### src/rtl/regfile_pkg.sv
// Shared constants and types for the integer register file.
package regfile_pkg;

  localparam int unsigned REG_COUNT  = 32;
  localparam int unsigned XLEN       = 32;
  localparam int unsigned REG_ADDR_W = 5;
  localparam logic [REG_ADDR_W-1:0] ZERO_REG = 5'd0;

  typedef logic [REG_ADDR_W-1:0] reg_addr_t;
  typedef logic [XLEN-1:0]       xlen_t;

endpackage

### src/rtl/regfile_read_port.sv
// One combinational read port: enable gating, x0 masking and the optional
// write-to-read forwarding mux (compiled in with REGFILE_BYPASS_EN).
module regfile_read_port
  import regfile_pkg::*;
#(
  parameter int unsigned DATA_WIDTH = XLEN,
  parameter int unsigned ADDR_WIDTH = REG_ADDR_W
) (
  input  logic                  rd_en,
  input  logic [ADDR_WIDTH-1:0] rd_addr,
  input  logic [DATA_WIDTH-1:0] stored_data,
  // Write that commits at the next edge; byp_valid already excludes x0 and reset.
  input  logic                  byp_valid,
  input  logic [ADDR_WIDTH-1:0] byp_addr,
  input  logic [DATA_WIDTH-1:0] byp_data,
  output logic [DATA_WIDTH-1:0] rd_data
);

`ifndef REGFILE_BYPASS_EN
  // Forwarding inputs are only consumed when the bypass is compiled in.
  logic unused_byp;
  assign unused_byp = ^{byp_valid, byp_addr, byp_data};
`endif

  // Disabled port or x0 reads as zero; otherwise storage (or forwarded write).
  always_comb begin
    rd_data = '0;
    if (rd_en && (rd_addr != '0)) begin
`ifdef REGFILE_BYPASS_EN
      if (byp_valid && (byp_addr == rd_addr)) begin
        rd_data = byp_data;
      end else begin
        rd_data = stored_data;
      end
`else
      rd_data = stored_data;
`endif
    end
  end

endmodule

### src/rtl/riscv_register_file.sv
// Integer register file: x1..x31 storage, x0 hardwired to zero, one synchronous
// write port, two combinational read ports. Define REGFILE_BYPASS_EN to forward
// the in-flight write to matching read ports in the same cycle.
module riscv_register_file
  import regfile_pkg::*;
#(
  parameter int unsigned DATA_WIDTH = XLEN,
  parameter int unsigned ADDR_WIDTH = REG_ADDR_W
) (
  input  logic                  clk,
  input  logic                  reset,     // active-low, asynchronous
  input  logic                  wr_en,
  input  logic [ADDR_WIDTH-1:0] wr_addr,
  input  logic [DATA_WIDTH-1:0] wr_data,
  input  logic                  rd_en1,
  input  logic [ADDR_WIDTH-1:0] rd_addr1,
  output logic [DATA_WIDTH-1:0] rd_data1,
  input  logic                  rd_en2,
  input  logic [ADDR_WIDTH-1:0] rd_addr2,
  output logic [DATA_WIDTH-1:0] rd_data2
);

  localparam int unsigned RegCount = 2 ** ADDR_WIDTH;

  // No entry for x0: it has no storage.
  logic [DATA_WIDTH-1:0] regs_q [1:RegCount-1];
  logic [DATA_WIDTH-1:0] stored1, stored2;
  logic                  wr_fire;
  logic                  byp_valid;

  assign wr_fire   = wr_en && (wr_addr != '0);
  // Never forward while reset holds the storage at zero.
  assign byp_valid = wr_fire && reset;

  // Storage: async clear on reset, commit non-x0 writes on the rising edge.
  always_ff @(posedge clk or negedge reset) begin
    if (!reset) begin
      for (int i = 1; i < RegCount; i++) begin
        regs_q[i] <= '0;
      end
    end else if (wr_fire) begin
      regs_q[wr_addr] <= wr_data;
    end
  end

  // Storage lookup for both ports; x0 has no entry so it is selected as zero here.
  always_comb begin
    stored1 = '0;
    stored2 = '0;
    if (rd_addr1 != '0) stored1 = regs_q[rd_addr1];
    if (rd_addr2 != '0) stored2 = regs_q[rd_addr2];
  end

  regfile_read_port #(
    .DATA_WIDTH(DATA_WIDTH),
    .ADDR_WIDTH(ADDR_WIDTH)
  ) u_port1 (
    .rd_en      (rd_en1),
    .rd_addr    (rd_addr1),
    .stored_data(stored1),
    .byp_valid  (byp_valid),
    .byp_addr   (wr_addr),
    .byp_data   (wr_data),
    .rd_data    (rd_data1)
  );

  regfile_read_port #(
    .DATA_WIDTH(DATA_WIDTH),
    .ADDR_WIDTH(ADDR_WIDTH)
  ) u_port2 (
    .rd_en      (rd_en2),
    .rd_addr    (rd_addr2),
    .stored_data(stored2),
    .byp_valid  (byp_valid),
    .byp_addr   (wr_addr),
    .byp_data   (wr_data),
    .rd_data    (rd_data2)
  );

endmodule

### config.mk
export PLATFORM = ihp-sg13g2
export DESIGN_NAME = riscv_register_file
export DESIGN_NICKNAME = d
export VERILOG_FILES = /design/src/rtl/regfile_pkg.sv /design/src/rtl/regfile_read_port.sv /design/src/rtl/riscv_register_file.sv
export SDC_FILE = /design/constraint.sdc
export NUM_CORES = 2
export LEC_CHECK = 0
export ABC_AREA = 1
export BUFFER_PORTS_ARGS = -buffer_cell sg13g2_buf_2
export CAP_MARGIN = 10
export CORE_UTILIZATION = 45
export CTS_CLUSTER_SIZE = 4
export DETAILED_ROUTE_END_ITERATION = 12
export PLACE_DENSITY = 0.68
export SLEW_MARGIN = 0
export SYNTH_ARGS = -nofsm -noshare
export SYNTH_HDL_FRONTEND = slang
export SYNTH_SLANG_ARGS = --single-unit
### constraint.sdc
create_clock -name clk -period 2.94 [get_ports clk]
set_clock_uncertainty 0.15 [all_clocks]
set_input_delay 0.294 -clock clk [delete_from_list [all_inputs] [get_ports clk]]
set_output_delay 0.294 -clock clk [all_outputs]
set_load 0.02 [all_outputs]
* Word-level counts from Yosys, hierarchy flattened
Index checks and enable logic that the tools add are counted.
Operators by class: magnitude comparators 4, multiplexer cells 13, bitwise operators 3, reductions and logical operators 7
Operator list (number):
- 992-bit bitwise mux | 1
- 32-bit binary-select mux with 5-bit select | 2
- 32-bit two-way mux | 9
- 32-bit demux with 5-bit select | 1
- 6-bit greater-or-equal comparator, second input constant | 3
- 5-bit NOT with 6-bit output | 3
- 5-bit nonzero test | 3
- 6-bit by 1-bit < comparator with 1-bit output, second input constant | 1
- 1-bit logical AND | 4
Word-level totals: register bits 992, bits of input ports 52, output and inout bits 64, logic and storage cells 58

* Logic depth before layout (Yosys ltp)
word-level depth 6, mapped depth 14, gate-level depth less buffers 11

* Modules after synthesis
A second synthesis with hierarchy kept.
Unflattened totals: cells, all modules 8182, area, all modules 114665.5 um2
By module, submodules not included:
- riscv_register_file | instances 1, cells each 8030, area an instance 113290.2 um2, sequential area each 48596.9 um2
- regfile_read_port | instances 2, cells each 76, area an instance 687.7 um2, sequential area each 0.0 um2

* Worst setup path after synthesis
No wires, ideal clock.
kind input port to output port, from input rd_addr1[0], to output rd_data1[3], arrival time 1.167 ns, data required time 2.496 ns, path slack 1.329 ns, stages on the path 13, buffers on the path 5, cell sequence buf_16 -> inv_8 -> buf_16 -> nor2_2 -> buf_8 -> buf_16 -> buf_16 -> o21ai_1 -> a21oi_2 -> nor3_1 -> a21oi_2 -> nand2b_2 -> nor2_1
On the way: cells in the longest elaborated chain, start to end 6, elaborated cells on any way between the ends 8, those cells by class mux (5); bitwise (1); reduce/logical (2)
Ends and longest elaborated chain:
- start, declared | RTL line riscv_register_file.sv:16 | input logic [ADDR_WIDTH-1:0] rd_addr1,
- 5-bit NOT with 6-bit output (implied by the code) | RTL line riscv_register_file.sv:50 | if (rd_addr1 != '0) stored1 = regs_q[rd_addr1];
- 32-bit binary-select mux with 5-bit select | RTL line riscv_register_file.sv:50
- 32-bit two-way mux (implied by the code) (2 in a row) | RTL line riscv_register_file.sv:50
- 32-bit two-way mux | RTL line riscv_register_file.sv:50
- 32-bit two-way mux (*) | RTL line regfile_read_port.sv:28 | if (rd_en && (rd_addr != '0)) begin
- end, declared | RTL line riscv_register_file.sv:17 | output logic [DATA_WIDTH-1:0] rd_data1,
Every way passes the cells marked *; elsewhere a longest branch is shown, timed or not. The select of a mux whose other input is x is not followed.

* Final worst setup path
from input rd_addr2[1], to output rd_data2[28]
On the way: cells in the longest elaborated chain, start to end 6, elaborated cells on any way between the ends 8, those cells by class mux (5); bitwise (1); reduce/logical (2)
Ends and longest elaborated chain:
- start, declared | RTL line riscv_register_file.sv:19 | input logic [ADDR_WIDTH-1:0] rd_addr2,
- 5-bit NOT with 6-bit output (implied by the code) | RTL line riscv_register_file.sv:51 | if (rd_addr2 != '0) stored2 = regs_q[rd_addr2];
- 32-bit binary-select mux with 5-bit select | RTL line riscv_register_file.sv:51
- 32-bit two-way mux (implied by the code) (2 in a row) | RTL line riscv_register_file.sv:51
- 32-bit two-way mux | RTL line riscv_register_file.sv:51
- 32-bit two-way mux (*) | RTL line regfile_read_port.sv:28
- end, declared | RTL line riscv_register_file.sv:20 | output logic [DATA_WIDTH-1:0] rd_data2
Marks and branches as above.

==> summary.md <==
| Metric | Value |
|---|---|
| Status | finished, violations left |
| Failing checks | max-fanout violations |
| Worst Path Buf+Inv | 4 |
| CTS buffer count | between 300 and 400 |
| HPWL Detailed | ~270000 um |
| Total GRT Usage | between 10 and 15% |
| Crit Path Max Fanout | 8 |
| Cells along the critical path | buf_2 -> nor2_2 -> buf_4 -> buf_1 -> nand2_1 -> nand3_1 -> a21oi_1 -> nor2_1 -> nor2_1 -> nand2_1 -> nand2_1 -> nor2_1 -> buf_2 |
| DRC viols | 0 |
| Max incr delay on CP | 360 ps |
| Synthesis Warnings | 1 |
| Router iterations before antenna repair | 5 |
| Taps Inserted | 0 |
| Kind of end point of the critical path | output port |
| Max IR drop VDD | 13800 uV |
| Leak | about 8700 nW |
| Fill count | roughly 14000 |
| Initial Util | a little under half |
| MaxCap Viol Count | 0 |
| Vias | between 60000 and 70000 |
| CTS max path bufs | 4 |
| Crit-path slowest cell | nor2_1 |
| Die Wd | between 500 and 600 um |
| P_int | between 0.04 and 0.05 W |
| CP required | approximately 2500 ps |
| CTS tree | done |
| Final Hold Vio Count | 0 |
| Clock share of power | between 40% and 50% |
| Die Y | between 500 and 600 um |
| Tmin final | between 2000 and 3000 ps |
| Vias in the first global route | slightly below 60000 |
| Comb power frac | between 10% and 20% |
| Final core occ | 50.3% |
| Max reg flops | approximately 1000 |
| Final wirelength | approximately 350000 um |
| Syn Nets | 7961 |
| I/O Pins | between 100 and 150 |
| # Post-CTS Setup Buffers | 0 |
| Placement Rows | between 100 and 150 |
| Critical Path AT | 2320 ps |
| Ys flop type | dfrbpq_1 |
| NetSw | between 0.01 and 0.015 W |
| Crit start category | primary input |
| Cells after synthesis | ~7900 |
| Clk slew on worst S/H paths | 20 ps |
| Final nets | ~9000 |
| Core area | around 0.25 mm2 |
| Synth Cell Area | between 0.1 and 0.15 mm2 |
| Post-synthesis sequential area ratio | a little over two fifths |
| PortBufs | 115 |
| Largest net degree at the start of global routing | 17 |
| Share of post-route cells with drive strength above 1 | 8.61% |
| Unrepaired setup endpoints after global routing | false |
| Setup CP Type | in -> out |
| Layout area overhead | 10.9% |
| CP delay by family, top | simple AND/OR/NAND/NOR gates |
| Final setup fails | 0 |
| Max-slew violations | 0 |
| Biggest regs | regs_q (992) |
| Worst-Skew Late Latency | 440 ps |
| First-pass GRT wire length | ~490000 um |
| Fin crit share | 94.1% |
| Hold Crit Class | in -> async |
| Rel. slew slack | between 60% and 70% |
| Setup TNS | 0 ps |
| Clock sink total | 992 |
| Placement Cell Area | roughly 0.11 mm2 |
| Die area | just under 0.3 mm2 |
| Total gr overflow | 0 |
| CTS H-Tree Depth | 6 |
| Vias per cell | around 7.1 |
| Final hold slack | around 110 ps |
| Synth cell types | 33 |
| Synth Area per Inst | between 10 and 15 um2 |
| Root Buffer | buf_16 |
| Sequential share of power | around 45% |
| WL/cell | between 30 and 40 um |
| Starting DRT DRC Count | roughly 6000 |
| Placer Congestion | roughly 0.55 |
| Fmax | ~360 MHz |
| Post-route cell area | 0.126 mm2 |
| Routed Antenna Nets | 0 |
| Tightest Pin Transition | just under 900 ps |
| Pwr Density | 408 mW/mm2 |
| Switching part of the total | a little over a fifth |
| Synth Register Bits | 992 |
| Pins over their fanout limit | 1 |
| Biggest register | regs_q |
| Initial antenna violation count | 17 |
-- worst paths after layout --
path / cells after the start / endpoint / slack, ps / from
max reg2reg: 2 / regs_q[559] / 2220 / regs_q[559]
max in group asynchronous: 6 / regs_q[406] / 1530 / reset
min: 1 / regs_q[742] / 110 / reset
max: 13 / rd_data2[28] / 170 / rd_addr2[1]
min in group clk: 2 / regs_q[925] / 140 / regs_q[925]
min reg2reg: 2 / regs_q[925] / 140 / regs_q[925]
-- per-stage QoR --
step	total power (W)	setup WS, ps	cells
after floorplan	0.0268	1330	7909
after global placement	0.0283	123	8602
after detailed placement	0.0285	119	8602
after CTS	0.0511	92.8	8971
after global routing	0.0527	56.8	8977
final	0.0515	172	8977
-- worst register-to-register path, stage delays in order, from the launching register on --
cell and delay, ps:
dfrbpq_1 240, inv_1 100, o21ai_1 100
-- cells in the final DEF, fill, tap and decap left out, drive strengths merged --
master / netlist / final
nor2: 551 / 551
a21oi: 839 / 839
nor2b: 40 / 40
o21ai: 1483 / 1483
antennanp: 0 / 6
or2: 1 / 1
buf: 732 / 1762
nor3: 80 / 80
and2: 5 / 5
mux2: 2 / 2
a21o: 2 / 2
inv: 517 / 517
nand3: 412 / 412
nor4: 1 / 1
nand2b: 143 / 143
dlygate4sd3: 0 / 32
nand2: 2055 / 2055
a22oi: 50 / 50
nand4: 4 / 4
dfrbpq: 992 / 992
-- Yosys cell counts, drive strengths merged (2+ instances only) --
library cell / n / area share (%)
nand4: 4 / 0.038
nand2b: 143 / 1.2
a21o: 2 / 0.022
dfrbpq: 992 / 43
o21ai: 1483 / 12
a22oi: 50 / 0.48
mux2: 2 / 0.032
nor2: 551 / 3.6
nor3: 80 / 0.71
and2: 5 / 0.041
nand2: 2055 / 13
inv: 517 / 2.6
a21oi: 839 / 6.8
nor2b: 40 / 0.33
nand3: 412 / 3.3
buf: 732 / 13
-- cells by family (layout without fill, tap and decap cells) --
group | after synthesis | after routing | share of synthesized area, %
DFF | 992 | 992 | 42.7
other | 0 | 6 | 0
buffers and inverters | 1249 | 2311 | 15.8
AOI/OAI and AO/OA | 2374 | 2374 | 19.1
and+or+nand+nor | 3292 | 3292 | 22.3
muxes | 2 | 2 | 0.0319
-- layer usage --
metal | track usage (%) | routed length, um | up-vias
Metal1 | - | - | 28900
Metal2 | 33.0 | 145000 | 30400
Metal3 | 25.2 | 160000 | 4106
Metal4 | 2.28 | 38100 | 175
Metal5 | 0.125 | 2060 | -
-- power by group through the flow --
| stage | logic (W) | clock network, W | registers (W) |
|---|---|---|---|
| floorplan | 0.00410 | 0 | 0.0227 |
| global placement | 0.00522 | 0 | 0.0231 |
| detailed placement | 0.00538 | 0 | 0.0231 |
| CTS | 0.00547 | 0.0226 | 0.0230 |
| global route | 0.00618 | 0.0233 | 0.0233 |
| finish | 0.00562 | 0.0228 | 0.0231 |
-- final cells by class --
class	instances	area, um2	share of cell area (%)
Sequential cell	992	48600	38.5
Multi-Input combinational cell	5668	47200	37.4
Clock buffer	337	15300	12.1
Timing Repair Buffer	1457	12100	9.57
Inverter	517	2960	2.35
Antenna cell	6	32.7	0.0259
-- what timing repair did --
item | in CTS | in global routing
hold endpoints to repair | 261 | 0
resized for setup | 0 | 2
endpoints found under the setup margin | 0 | 2
hold buffers | 32 | 0
Note: power is estimated with default switching activity, not from simulation.
